[src/rtl/serial_addsub_module.sv]
// Bit-serial (STEP bits per clock) two's-complement adder/subtractor with optional
// saturation on signed overflow. One operation takes WIDTH/STEP clocks in RUN.
module serial_addsub_module #(
  parameter int unsigned WIDTH = 4,
  parameter int unsigned STEP  = 1
) (
  input  logic             clk,
  input  logic             rst_n,
  input  logic             start,
  input  logic [WIDTH-1:0] a,
  input  logic [WIDTH-1:0] b,
  input  logic             s,
  input  logic             sat,
  output logic             busy,
  output logic             done,
  output logic [WIDTH-1:0] sum,
  output logic             v,
  output logic             c
);

  localparam int unsigned N    = WIDTH / STEP;
  localparam int unsigned CntW = (N > 1) ? $clog2(N) : 1;
  localparam logic [CntW-1:0] LastCnt = CntW'(N - 1);

  typedef enum logic [1:0] {StIdle, StRun, StDone} state_e;

  state_e           r_state;
  logic [WIDTH-1:0] r_a;
  logic [WIDTH-1:0] r_b;
  logic [WIDTH-1:0] r_res;
  logic             r_a_msb;
  logic             r_sat;
  logic             r_carry;
  logic [CntW-1:0]  r_cnt;

  logic [STEP:0]    w_carry;
  logic [STEP-1:0]  w_chunk;
  logic [WIDTH-1:0] w_res;
  logic [WIDTH-1:0] w_sat_val;
  logic [WIDTH-1:0] w_final;
  logic             w_v;

  // Ripple the current low STEP bits; operands shift right so the chunk is always at bit 0.
  always_comb begin
    w_carry    = '0;
    w_chunk    = '0;
    w_carry[0] = r_carry;
    for (int i = 0; i < STEP; i++) begin
      w_chunk[i]     = r_a[i] ^ r_b[i] ^ w_carry[i];
      w_carry[i + 1] = (r_a[i] & r_b[i]) | (w_carry[i] & (r_a[i] ^ r_b[i]));
    end
    w_res = r_res >> STEP;
    for (int i = 0; i < STEP; i++) begin
      w_res[WIDTH - STEP + i] = w_chunk[i];
    end
    // Only meaningful on the MSB chunk, which is the only time it is consumed.
    w_v       = w_carry[STEP] ^ w_carry[STEP-1];
    w_sat_val = r_a_msb ? {1'b1, {(WIDTH-1){1'b0}}} : {1'b0, {(WIDTH-1){1'b1}}};
    w_final   = (r_sat && w_v) ? w_sat_val : w_res;
  end

  always_ff @(posedge clk or negedge rst_n) begin
    if (!rst_n) begin
      r_state <= StIdle;
      r_a     <= '0;
      r_b     <= '0;
      r_res   <= '0;
      r_a_msb <= 1'b0;
      r_sat   <= 1'b0;
      r_carry <= 1'b0;
      r_cnt   <= '0;
      busy    <= 1'b0;
      done    <= 1'b0;
      sum     <= '0;
      v       <= 1'b0;
      c       <= 1'b0;
    end else begin
      unique case (r_state)
        StIdle: begin
          done <= 1'b0;
          if (start) begin
            r_a     <= a;
            r_b     <= b ^ {WIDTH{s}};
            r_a_msb <= a[WIDTH-1];
            r_sat   <= sat;
            r_carry <= s;
            r_cnt   <= '0;
            r_res   <= '0;
            busy    <= 1'b1;
            r_state <= StRun;
          end
        end
        StRun: begin
          r_a     <= r_a >> STEP;
          r_b     <= r_b >> STEP;
          r_res   <= w_res;
          r_carry <= w_carry[STEP];
          if (r_cnt == LastCnt) begin
            sum     <= w_final;
            v       <= w_v;
            c       <= w_carry[STEP];
            busy    <= 1'b0;
            done    <= 1'b1;
            r_state <= StDone;
          end else begin
            r_cnt <= r_cnt + CntW'(1);
          end
        end
        StDone: begin
          done    <= 1'b0;
          r_state <= StIdle;
        end
        default: begin
          busy    <= 1'b0;
          done    <= 1'b0;
          r_state <= StIdle;
        end
      endcase
    end
  end

endmodule

[config.mk]
export PLATFORM = ihp-sg13g2
export DESIGN_NAME = serial_addsub_module
export DESIGN_NICKNAME = d
export VERILOG_FILES = /design/src/rtl/serial_addsub_module.sv
export SDC_FILE = /design/constraint.sdc
export NUM_CORES = 1
export LEC_CHECK = 0
export BUFFER_PORTS_ARGS = -buffer_cell sg13g2_buf_2
export CORE_AREA = 18 18 81 84
export DETAILED_ROUTE_END_ITERATION = 6
export DIE_AREA = 0 0 99 102
export PLACE_DENSITY = 0.84
export REMOVE_ABC_BUFFERS = 1
export SKIP_LAST_GASP = 1
export SLEW_MARGIN = 15
export SYNTH_ARGS = -nofsm -noshare
export SYNTH_HDL_FRONTEND = slang
export SYNTH_SLANG_ARGS = --single-unit
[constraint.sdc]
create_clock -name clk -period 2.1 [get_ports clk]
set_input_delay 0.315 -clock clk [delete_from_list [all_inputs] [get_ports clk]]
set_output_delay 0.315 -clock clk [all_outputs]
set_load 0.03 [all_outputs]
[ihp-sg13g2_excerpts/config.mk]
# Excerpt of ihp-sg13g2/config.mk
# A value set with ?= is a default, which the design's own settings replace.
export DONT_USE_CELLS += \
sg13g2_lgcp_1 \
sg13g2_sighold \
sg13g2_slgcp_1 \
sg13g2_dfrbp_2
export MIN_ROUTING_LAYER    ?= Metal2
export MAX_ROUTING_LAYER    ?= Metal5
[ihp-sg13g2_excerpts/tech.lef]
# Excerpt of ihp-sg13g2/lef/sg13g2_tech.lef
LAYER Metal1
  TYPE ROUTING ;
  DIRECTION HORIZONTAL ;
  PITCH 0.42 ;
  WIDTH 0.16 ;
END Metal1
LAYER Metal2
  TYPE ROUTING ;
  DIRECTION VERTICAL ;
  PITCH 0.48 ;
  WIDTH 0.20 ;
END Metal2
LAYER Metal3
  TYPE ROUTING ;
  DIRECTION HORIZONTAL ;
  PITCH 0.42 ;
  WIDTH 0.20 ;
END Metal3
LAYER Metal4
  TYPE ROUTING ;
  DIRECTION VERTICAL ;
  PITCH 0.48 ;
  WIDTH 0.20 ;
END Metal4
LAYER Metal5
  TYPE ROUTING ;
  DIRECTION HORIZONTAL ;
  PITCH 0.42 ;
  WIDTH 0.20 ;
END Metal5
# Excerpt of ihp-sg13g2/lef/sg13g2_stdcell.lef
SITE CoreSite
  CLASS CORE ;
  SIZE 0.48 BY 3.78 ;
END CoreSite
[ihp-sg13g2_excerpts/setRC.tcl]
# Excerpt of ihp-sg13g2/setRC.tcl
# kohm/um and pF/um, for estimates until the routed wires are extracted.
set_layer_rc -layer Metal2 -resistance 2.53519E-03 -capacitance 1.69121E-04
set_layer_rc -layer Metal3 -resistance 1.54329E-03 -capacitance 1.82832E-04
set_layer_rc -layer Metal4 -resistance 6.31424E-04 -capacitance 1.66454E-04
set_layer_rc -layer Metal5 -resistance 6.84051E-04 -capacitance 8.57431E-05
set_wire_rc -signal -resistance 2.07259E-03 -capacitance 1.73072E-04
set_wire_rc -clock -resistance 2.48603E-03 -capacitance 1.44812E-04
[ihp-sg13g2_excerpts/cells.lib]
/* Excerpt of the cell library that the flow read, with its values unchanged. It holds, for a
   selection of cell families, the type with the most instances after synthesis (run 1). Some cells
   of the worst setup path after synthesis (run 1) are included. Delay tables are given for some
   arcs of that path, cut to the rows and columns near its slews and loads. Where several tables fit
   an arc's edges, the slowest sets its delay; tables that set no delay on this path are left out.
   The other tables are samples, cut to their first index points. Other cells, attributes and tables
   are omitted. */
/* ihp-sg13g2/lib/sg13g2_stdcell_typ_1p20V_25C.lib */
library (sg13g2_stdcell_typ_1p20V_25C) {
  delay_model : table_lookup;
  capacitive_load_unit (1,pf);
  leakage_power_unit : "1pW";
  time_unit : "1ns";
  voltage_unit : "1V";
  nom_temperature : 25;
  nom_voltage : 1.2;
  operating_conditions (sg13g2_stdcell_typ_1p20V_25C) {
    process : 1;
    temperature : 25;
    voltage : 1.2;
  }
  power_lut_template (POWER_7x7ds1) {
    variable_1 : input_transition_time;
    variable_2 : total_output_net_capacitance;
  }
  lu_table_template (TIMING_DELAY_7x7ds1) {
    variable_1 : input_net_transition;
    variable_2 : total_output_net_capacitance;
  }
  power_lut_template (passive_POWER_7x1ds1) {
    variable_1 : input_transition_time;
  }
  cell (sg13g2_a22oi_1) {
    area : 10.8486;
    cell_leakage_power : 138.865;
    pin (Y) {
      direction : "output";
      function : "!((A1*A2)+(B1*B2))";
      internal_power () {
        related_pin : "B2";
        rise_power (POWER_7x7ds1) {
          index_1 ("0.0186, 0.0966");
          index_2 ("0.001, 0.0234, 0.039");
          values ( \
            "0.00281697, 0.00308297, 0.00307013", \
            "0.0025287, 0.00283682, 0.00290259" \
          );
        }
      }
    }
    pin (A1) {
      direction : "input";
      capacitance : 0.00310361;
    }
    pin (A2) {
      direction : "input";
      capacitance : 0.00309569;
    }
    pin (B1) {
      direction : "input";
      capacitance : 0.00303787;
    }
    pin (B2) {
      direction : "input";
      capacitance : 0.00301539;
    }
  }
  cell (sg13g2_buf_2) {
    area : 9.072;
    pin (X) {
      direction : "output";
      function : "A";
      timing () {
        related_pin : "A";
        timing_sense : positive_unate;
        timing_type : combinational;
        cell_fall (TIMING_DELAY_7x7ds1) {
          index_1 ("0.0186, 0.0966, 0.174");
          index_2 ("0.001, 0.0468");
          values ( \
            "0.0610477, 0.122568", \
            "0.0973287, 0.160149", \
            "0.121182, 0.185907" \
          );
        }
      }
    }
    pin (A) {
      direction : "input";
      capacitance : 0.00261926;
    }
  }
  cell (sg13g2_dfrbpq_1) {
    area : 48.9888;
    cell_leakage_power : 510.516;
    pin (Q) {
      direction : "output";
      function : "IQ";
    }
    pin (CLK) {
      direction : "input";
      capacitance : 0.00276968;
      internal_power () {
        rise_power (passive_POWER_7x1ds1) {
          index_1 ("0.0186, 0.0966");
          values ( \
            "0.0110468, 0.0106605" \
          );
        }
      }
    }
    pin (D) {
      direction : "input";
      capacitance : 0.00141962;
    }
    pin (RESET_B) {
      direction : "input";
      capacitance : 0.00508666;
    }
    ff (IQ,IQN) {
      clear : "RESET_B'";
      clocked_on : "CLK";
      next_state : "D";
    }
  }
  cell (sg13g2_inv_1) {
    area : 5.4432;
    pin (Y) {
      direction : "output";
      function : "!(A)";
      timing () {
        related_pin : "A";
        timing_sense : negative_unate;
        timing_type : combinational;
        cell_fall (TIMING_DELAY_7x7ds1) {
          index_1 ("0.0186, 0.0966, 0.174");
          index_2 ("0.001, 0.0234");
          values ( \
            "0.0198838, 0.0721482", \
            "0.0396842, 0.11785", \
            "0.0504068, 0.151895" \
          );
        }
      }
    }
    pin (A) {
      direction : "input";
      capacitance : 0.00286745;
    }
  }
  cell (sg13g2_mux2_1) {
    area : 18.144;
    pin (X) {
      direction : "output";
      function : "(!S*A0)+(S*A1)";
      timing () {
        related_pin : "S";
        timing_sense : negative_unate;
        timing_type : combinational;
        when : "(A0 * !A1)";
        cell_fall (TIMING_DELAY_7x7ds1) {
          index_1 ("0.0966, 0.174");
          index_2 ("0.001, 0.0234");
          values ( \
            "0.171992, 0.237997", \
            "0.193266, 0.259153" \
          );
        }
      }
    }
    pin (A0) {
      direction : "input";
      capacitance : 0.00278055;
    }
    pin (A1) {
      direction : "input";
      capacitance : 0.00288461;
    }
    pin (S) {
      direction : "input";
      capacitance : 0.00505031;
    }
  }
  cell (sg13g2_nor3_1) {
    area : 9.072;
    pin (Y) {
      direction : "output";
      function : "!(A+B+C)";
      timing () {
        related_pin : "C";
        timing_sense : negative_unate;
        timing_type : combinational;
        cell_rise (TIMING_DELAY_7x7ds1) {
          index_1 ("0.0186, 0.0966, 0.174");
          index_2 ("0.001, 0.0234");
          values ( \
            "0.05497, 0.255903", \
            "0.079928, 0.28532", \
            "0.0963977, 0.315647" \
          );
        }
      }
    }
    pin (A) {
      direction : "input";
      capacitance : 0.00301098;
    }
    pin (B) {
      direction : "input";
      capacitance : 0.00302226;
    }
    pin (C) {
      direction : "input";
      capacitance : 0.00289876;
    }
  }
  cell (sg13g2_o21ai_1) {
    area : 9.072;
    cell_leakage_power : 126.64;
    pin (Y) {
      direction : "output";
      function : "!((A1+A2)*B1)";
    }
    pin (A1) {
      direction : "input";
      capacitance : 0.00337155;
    }
    pin (A2) {
      direction : "input";
      capacitance : 0.0033406;
    }
    pin (B1) {
      direction : "input";
      capacitance : 0.00320963;
    }
  }
}
======== Use of the excerpt's cells after synthesis (run 1) ========
cells by type
  cell                           count  area (sq um)
  dfrbpq_1                       26     1273.7
  a22oi_1                        21     227.8
  o21ai_1                        14     127.0
  mux2_1                         12     217.7
  inv_1                          11     59.9
  buf_2                          1      9.1
  nor3_1                         1      9.1
  types not in the excerpt (13)  35     370.1
  total                          121    2294.4

======== Cell delays on the worst setup path before layout (run 1) ========
No wires, ideal clock.
start of the path
  path type ............................... input to register
  arrival at the input port ............... 0.3150 ns
arcs
  cell    timing arc  edges         slew at the input (ns)  fanout  load capacitance (pF)  arc delay (ns)
  inv_1   A to Y      rise to fall  0.0000                  2       0.0054                 0.0243
  buf_2   A to X      fall to fall  0.0197                  10      0.0302                 0.1008
  nor3_1  C to Y      fall to rise  0.0580                  2       0.0102                 0.1510
  mux2_1  S to X      rise to fall  0.1680                  1       0.0014                 0.1929
at the end point
  arrival ................................. 0.7839 ns
  data required time ...................... 1.9782 ns
  path slack .............................. 1.1943 ns

==> flow_summary.ini, run 1 <==
[status]
outcome = finished, final reports clean

[detailed_routing]
wire_per_inst_um = 24.3
vias = 943
drc_errors = 0
routed_via_density = 6.33
drtPass1Iterations = 4
ant_nets = 0
initialDrtViolationCount = 82
wirelength_um = 3620

[timing]
worst_pin_slew_ns = 0.236
tns_ns = 0
rsz0062_at_grt = false
hold_viol = 0
drv_fanout = 0
finClkSkew_ns = 0.0109
whs_ns = 0.300
fmax_mhz = 865
fin_crit_ns = 1.16
finalSetupViolations = 0
slew_violations = 0
slew_headroom = 0.906
fin_crit_sh = 0.550

[yosys]
syn_avg_cell_area_um2 = 19.0
syn-cell-area_um2 = 2300
synth_cell_types = 20
ys_seq_area_frac = 0.555
synth.area.top_cells = dfrbpq_1 (56%), a22oi_1 (9.9%), mux2_1 (9.5%)
synth_top_cell_area_share = 0.555
yosysWarningCount = 1
synth_top_cell_by_area = dfrbpq_1
ys_ff_latch = 26
netlist_instances = 121

[placement]
gp_routability_congestion = 0.489
portBuffers = 20
place_hpwl_um = 2730

[clocking]
cts_setup_buffers = 0
numCtsBuffers = 5
clk_latency_ns = 0.21
postCtsHoldBufs = 0
cts.reportedPaths.clkPinSlew_ns = 0.08
cts.sinks = 26
htree_levels = 2
clockRootBuffer = buf_2
cts_buffer_depth = 2
tritoncts = built
cts.repair.resized = 0

[finish]
syn_to_final_growth_pct = 9.57
final_layout_size_suffix_gt1_frac = 0.195
nets = 162
diodes = 0

[floorplan]
ios = 21
fp.dieW_um = 99
initial_core_util = 0.572
tap_cells = 0
core_um2 = 4010
rows = 17
die-area_um2 = 10100
die_h_um = 102

[power_and_ir_drop]
powerDensity_nw_per_um2 = 719
p_leak_nw = 107
vdd_drop_max_v = 0.00417

[setup_path]
critPathLaunchType = register
r2r_slack_ns = 0.94
cp_max_fo = 8
critPathArrivalTime_ns = 1.23
crit_required_ns = 2.18
crit_type = reg2reg
critPathCaptureType = register

[global_routing]
grt_pass1_vias = 931
grt_max_degree = 9
grtUsageTotal = 0.0537
antenna_found_initial = 0
grt_pass1_wl_um = 5880
overflow = 0

[flow_run]
cap_viol_max_count = 0

[hold_path]
hold_class = in2reg
-- layout by cell type, fill, tap and decap left out --
cell type   n
o21ai_1    14
a22oi_1    21
a21oi_1     5
buf_2      25
nand2_1     5
xnor2_1     2
nor2_2      1
nor2b_1     4
buf_1       8
mux2_2      1
nor2b_2     2
inv_1      13
nor3_1      1
nor2_1      2
and2_1      3
dfrbpq_1   26
xor2_1      4
mux2_1     12
-- layout make-up --
class	count	area [um^2]
Fill cell	211	1500
Sequential cell	26	1270
Multi-Input combinational cell	77	885
Clock inverter	2	10.9
Timing Repair Buffer	28	240
Inverter	11	59.9
Clock buffer	5	45.4
-- worst paths after layout --
path / start / end / cells past startpoint
worst max-delay path: r_state[1]$_DFFE_PN0P_ / r_carry$_DFFE_PN0P_ / 5
worst min-delay path: a[3] / r_a_msb$_DFFE_PN0P_ / 2
worst max register to register: r_state[1]$_DFFE_PN0P_ / r_carry$_DFFE_PN0P_ / 5
worst min register to register: r_res[1]$_DFFE_PN0P_ / r_res[1]$_DFFE_PN0P_ / 2
max in group asynchronous: rst_n / sum[3]$_DFFE_PN0P_ / 3
min in group asynchronous: rst_n / r_a[1]$_DFFE_PN0P_ / 1
-- flip-flops by register name (all words and copies together), names as in the netlist, 2 cells and up --
| signal | cells |
|---|---|
| r_b | 4 |
| r_a | 4 |
| sum | 4 |
| r_cnt | 2 |
| r_state | 2 |
| r_res | 3 |
-- cell usage after synthesis --
cell / count
dfrbpq_1: 26
a22oi_1: 21
o21ai_1: 14
mux2_1: 12
inv_1: 11
a21oi_1: 5
nand2_1: 5
buf_1: 4
nor2b_1: 4
xor2_1: 4
and2_1: 3
nor2_1: 2
nor2b_2: 2
xnor2_1: 2
buf_2: 1
buf_4: 1
buf_8: 1
mux2_2: 1
nor2_2: 1
nor3_1: 1
-- critical path, stage by stage, from the launching register on --
cell	delay, ns
dfrbpq_1	0.25
buf_1	0.16
nor2_1	0.20
buf_1	0.21
a22oi_1	0.10
o21ai_1	0.10
-- cell families (layout without fill, tap and decap cells) --
logic type	after synthesis	after routing	share of synthesized area
xor+xnor	6	6	0.0380
buf+inv	18	46	0.0593
compound gates	40	40	0.174
flops	26	26	0.555
mux	13	13	0.104
simple gates	18	18	0.0696
-- through the flow --
stage | cell area (um^2) | utilization | std cells | setup slack (ns) | power [W]
2_1_floorplan | 2220 | - | 114 | 1.04 | 0.00150
3_3_place_gp | 2460 | 0.613 | 142 | 0.988 | 0.00164
3_5_place_dp | 2460 | 0.613 | 142 | 0.962 | 0.00167
4_1_cts | 2510 | 0.627 | 149 | 0.980 | 0.00181
5_1_grt | 2510 | 0.627 | 149 | 0.870 | 0.00192
6_report | 2510 | 0.627 | 149 | 0.944 | 0.00181
-- routing by layer --
layer / routed length, um / part of all wire / vias up / global-route usage
Metal2: 1940 / 0.53 / 409 / 0.135
Metal3: 1590 / 0.44 / 30 / 0.0847
Metal4: 90 / 0.025 / 0 / 0
Metal5: 0 / 0 / - / 0
Metal1: - / - / 504 / -
-- where the power goes --
part / switching [W] / internal (W)
clock network: 0.0000972 / 0.0000507
logic: 0.000302 / 0.000274
registers: 0.000124 / 0.000961
Power figures use the tool's default switching activity.
==> inputs of run 2 (changes only) <==
Settings changed: ABC_AREA set to 1, CORE_AREA 18 18 81 84 to not set, CORE_UTILIZATION set to 55, DIE_AREA 0 0 99 102 to not set, PLACE_DENSITY 0.84 to 0.8.
Clock period 2.1 ns to 1.1 ns, I/O delays scaled along.
==> run 2 against run 1 <==
Against the previous run: area after synthesis shrank 6.3%; final cell count grew 6.7%; hold slack lost 0.18 ns; combinational power grew 100%.
==> flow_summary.ini, run 2 <==
[status]
outcome = finished, final reports clean

[detailed_routing]
wirelength_um = 3510
metal4_length_um = 54
drtPass1Iterations = 4
ant_nets = 0
drt-metal2-wl_um = 1960
routed_via_density = 5.76
wire_per_inst_um = 22.1
wl_metal3_um = 1500
drc_errors = 0
initialDrtViolationCount = 57
vias = 916

[setup_path]
r2r_cells = 5
max_stage_delay_ns = 0.24
cp-endpoint = r_a[1]$_DFFE_PN0P_
critPathCaptureType = register
crit_required_ns = 1.17
crit_family = simple AND/OR/NAND/NOR gates
r2r-start = r_state[0]$_DFFE_PN0P_
path_buf_inv = 2
crit_type = reg2reg
path_cells = inv_2, nor2_2, nor2_2, buf_1, a221oi_1
r2r_slack_ns = 0.11
cpMostUsedCell = nor2_2
critPathLaunchType = register
crit_cells = 5
critPathLaunch = r_state[0]$_DFFE_PN0P_
cp_max_fo = 6
critPathArrivalTime_ns = 1.06
reg2reg_to = r_a[1]$_DFFE_PN0P_
crit_slowest_cell = dfrbpq_1

[yosys]
netlist_instances = 126
synthMostInstantiatedCell = dfrbpq_1
synth-main-ff-cell = dfrbpq_1
ys_ff_latch = 26
syn_avg_cell_area_um2 = 17.1
ys_seq_area_frac = 0.592
syn-cell-area_um2 = 2150
synth_commonest_cells = dfrbpq_1 (26), nand2_1 (17), inv_1 (16)
synth_top_cell_area_share = 0.592
yosysWarningCount = 1
synth.area.top_cells = dfrbpq_1 (59%), o21ai_1 (6.3%), nand2_1 (5.7%)
synth_cell_types = 20
synth_top_cell_by_area = dfrbpq_1

[clocking]
clk_latency_ns = 0.21
postCtsHoldBufs = 0
cts.sinks = 26
cts.reportedPaths.clkPinSlew_ns = 0.07
cts.repair.resized = 0
tritoncts = built
clockRootBuffer = buf_2
cts_buffer_depth = 2
htree_levels = 2
cts_setup_buffers = 0
numCtsBuffers = 5

[placement]
place_hpwl_um = 2780
portBuffers = 20
dp_cells = 152
gp_routability_congestion = 0.474

[floorplan]
die-area_um2 = 9510
fp.dieW_um = 97.5
initial_core_util = 0.574
tap_cells = 0
die_h_um = 97.5
ios = 21
rows = 16
core_um2 = 3740

[finish]
syn_to_final_growth_pct = 13.2
diodes = 0
stdcell_count = 159
mostFrequentLayoutCell = dfrbpq_1
reg_top3 = r_a: 4 flops, r_b: 4 flops, sum: 4 flops
final_layout_size_suffix_gt1_frac = 0.226
nets = 172
fillCellCount = 185
final_cell_mix = dfrbpq_1 (26), buf_2 (25), inv_1 (18), nand2_1 (16), o21ai_1 (15)

[global_routing]
grt_pass1_wl_um = 5540
overflow = 0
grt_max_degree = 9
antenna_found_initial = 0
grt_pass1_vias = 915
grtUsageTotal = 0.0571

[timing]
drv_fanout = 0
finalSetupViolations = 0
hold_viol = 0
fin_crit_ns = 0.991
slew_violations = 0
slew_headroom = 0.903
tns_ns = 0
worst_pin_slew_ns = 0.243
fmax_mhz = 1010
fin_crit_sh = 0.901
rsz0062_at_grt = false
finClkSkew_ns = 0.00464

[hold_path]
hold_class = in2reg

[power_and_ir_drop]
p_leak_nw = 95.3
vdd_drop_max_v = 0.0114
powerDensity_nw_per_um2 = 1450

[flow_run]
cap_viol_max_count = 0
-- run 2: layout make-up --
type | instances | area [um^2] | share of cell area
Clock buffer | 5 | 45.4 | 0.0186
Clock inverter | 2 | 10.9 | 0.00447
Inverter | 20 | 120 | 0.0492
Multi-Input combinational cell | 79 | 753 | 0.309
Sequential cell | 26 | 1270 | 0.523
Timing Repair Buffer | 27 | 232 | 0.0954
-- run 2: logic make-up after synthesis --
group	after synthesis	synth area share
flops	26	0.592
xor+xnor	6	0.0405
buf+inv	21	0.0591
simple gates	43	0.165
compound gates	28	0.127
mux	2	0.0169
-- run 2: through the flow --
stage | utilization | hold slack, ns | power (W) | cell area [um^2] | worst slack (ns)
finish | 0.650 | 0.121 | 0.00353 | 2430 | 0.109
global placement | 0.634 | 0.281 | 0.00319 | 2380 | 0.0949
CTS | 0.649 | 0.118 | 0.00354 | 2430 | 0.117
floorplan | - | 0.262 | 0.00287 | 2140 | 0.137
detailed placement | 0.634 | 0.284 | 0.00325 | 2380 | 0.103
global route | 0.650 | 0.0978 | 0.00372 | 2430 | 0.0494
-- run 2: worst reg2reg max path: stages, from the launching register on --
cell and delay, ns:
dfrbpq_1 0.24, inv_2 0.05, nor2_2 0.14, nor2_2 0.12, buf_1 0.14, a221oi_1 0.16
-- run 2: worst min-delay path by stage --
stage / from / endpoint / slack, ns / depth (start not counted)
global placement: busy$_DFFE_PN0P_ / busy$_DFFE_PN0P_ / 0.28 / 2
detailed placement: r_res[1]$_DFFE_PN0P_ / r_res[1]$_DFFE_PN0P_ / 0.28 / 2
global route: a[3] / r_a_msb$_DFFE_PN0P_ / 0.1 / 3
floorplan: rst_n / busy$_DFFE_PN0P_ / 0.26 / 0
CTS: a[3] / r_a[3]$_DFFE_PN0P_ / 0.12 / 3
finish: a[3] / r_a[3]$_DFFE_PN0P_ / 0.12 / 3
-- run 2: layer usage --
metal	vias to the layer above	GRT usage	share of wire
Metal1	498	-	-
Metal2	405	0.155	0.56
Metal3	13	0.0832	0.43
Metal4	0	0	0.015
Metal5	-	0	0
-- run 2: where the power goes --
group / total [W] / switching, W / internal [W]
Combinational: 0.00118 / 0.000746 / 0.000431
Clock: 0.000291 / 0.000194 / 0.0000968
Sequential: 0.00206 / 0.000159 / 0.00190
==> inputs of run 3 (changes only) <==
Settings changed: BUFFER_PORTS_ARGS -buffer_cell sg13g2_buf_2 to -buffer_cell sg13g2_buf_4.
==> run 3 against run 2 <==
Against the previous run: count of clock-buffer cells in the layout stayed put; flip-flop and latch count stayed put; non-clock buffer count stayed put; largest cell class unchanged; largest power group unchanged; clock skew is 0.0048 ns higher.
==> flow_summary.ini, run 3 (same netlist as run 2, synthesis figures left out) <==
[floorplan]
die-area_um2 = 9510
core_um2 = 3740
die_h_um = 97.5
initial_core_util = 0.574
ios = 21
fp.dieW_um = 97.5
rows = 16
tap_cells = 0

[detailed_routing]
drc_errors = 0
vias = 967
initialDrtViolationCount = 118
wire_per_inst_um = 22.4
drtPass1Iterations = 4
wirelength_um = 3560
ant_nets = 0
routed_via_density = 6.08

[status]
outcome = finished, final reports clean

[timing]
slew_headroom = 0.900
finClkSkew_ns = 0.00943
whs_ns = 0.128
fmax_mhz = 1030
slew_violations = 0
fin_crit_sh = 0.886
hold_viol = 0
rsz0062_at_grt = false
finalSetupViolations = 0
worst_pin_slew_ns = 0.251
tns_ns = 0
fin_crit_ns = 0.975
drv_fanout = 0

[finish]
syn_to_final_growth_pct = 18.3
nets = 172
reg_top3 = r_a: 4 flops, r_b: 4 flops, sum: 4 flops
final_cell_mix = dfrbpq_1 (25), buf_4 (20), inv_1 (18), nand2_1 (17), o21ai_1 (15)
fin_util = 0.679
fin_area_um2 = 2540
final_layout_size_suffix_gt1_frac = 0.233
diodes = 0
mostFrequentLayoutCell = dfrbpq_1

[clocking]
cts_buffer_depth = 2
postCtsHoldBufs = 0
cts_setup_buffers = 0
htree_levels = 2
clockRootBuffer = buf_2
cts.sinks = 26
tritoncts = built
numCtsBuffers = 5
clk_latency_ns = 0.21
cts.reportedPaths.clkPinSlew_ns = 0.08

[setup_path]
r2r_cells = 6
critPathArrivalTime_ns = 1.04
cp-endpoint = r_a[0]$_DFFE_PN0P_
cp_max_fo = 7
reg2reg_to = r_a[0]$_DFFE_PN0P_
crit_type = reg2reg
crit_required_ns = 1.17
critPathLaunch = r_state[0]$_DFFE_PN0P_
critPathLaunchType = register
critPathCaptureType = register
r2r_slack_ns = 0.12
r2r-start = r_state[0]$_DFFE_PN0P_

[global_routing]
grtUsageTotal = 0.0591
grt_max_degree = 9
grt_pass1_vias = 959
antenna_found_initial = 0
grt_pass1_wl_um = 5800
overflow = 0

[placement]
place_hpwl_um = 2770
portBuffers = 20
place_area_um2 = 2480
gp_routability_congestion = 0.470

[power_and_ir_drop]
powerDensity_nw_per_um2 = 1410
vdd_drop_max_v = 0.0179
p_leak_nw = 92.2
power.total_w = 0.00359

[flow_run]
cap_viol_max_count = 0

[hold_path]
hold_class = in2reg
-- run 3: repair_timing --
| item | in CTS | in global routing |
|---|---|---|
| hold endpoints to repair | 0 | 0 |
| gates resized for setup | 0 | 2 |
| endpoints found under the setup margin | 0 | 6 |
-- run 3: metal layers --
| layer | GRT usage | routed length, um | vias to the layer above |
|---|---|---|---|
| Metal1 | - | - | 494 |
| Metal4 | 0 | 176 | 0 |
| Metal2 | 0.150 | 1780 | 432 |
| Metal5 | 0 | 0 | - |
| Metal3 | 0.0933 | 1600 | 41 |
-- run 3: worst min-delay path by stage --
stage          cells past startpoint                   end            startpoint  slack, ns
4_1_cts                            3   r_a_msb$_DFFE_PN0P_                  a[3]       0.12
2_1_floorplan                      0      busy$_DFFE_PN0P_                 rst_n       0.26
3_3_place_gp                       2  r_cnt[1]$_DFFE_PN0P_  r_cnt[1]$_DFFE_PN0P_       0.28
6_report                           3   r_a_msb$_DFFE_PN0P_                  a[3]       0.13
5_1_grt                            1    r_b[0]$_DFFE_PN0P_                 rst_n        0.1
3_5_place_dp                       2      busy$_DFFE_PN0P_      busy$_DFFE_PN0P_       0.29
-- run 3: area by class of cell --
class	count	area (um^2)
Clock buffer	5	45.4
Clock inverter	2	10.9
Fill cell	177	1200
Inverter	20	120
Multi-Input combinational cell	79	749
Sequential cell	26	1280
Timing Repair Buffer	27	343
-- run 3: worst max-delay path: stages, from the launching register on --
cell and delay, ns:
dfrbpq_2 0.23, inv_2 0.04, nor2_2 0.11, buf_2 0.15, buf_1 0.14, nor3_1 0.07, a221oi_1 0.09
-- run 3: where the power goes --
part | switching [W] | internal, W
sequential | 0.000168 | 0.00190
clock | 0.000193 | 0.0000970
combinational | 0.000734 | 0.000498
-- run 3: per-stage QoR --
step / setup WS (ns) / instances
after global routing: 0.00561 / 159
after CTS: 0.0417 / 159
after global placement: 0.0813 / 152
after floorplan: 0.137 / 125
final: 0.125 / 159
after detailed placement: 0.0791 / 152
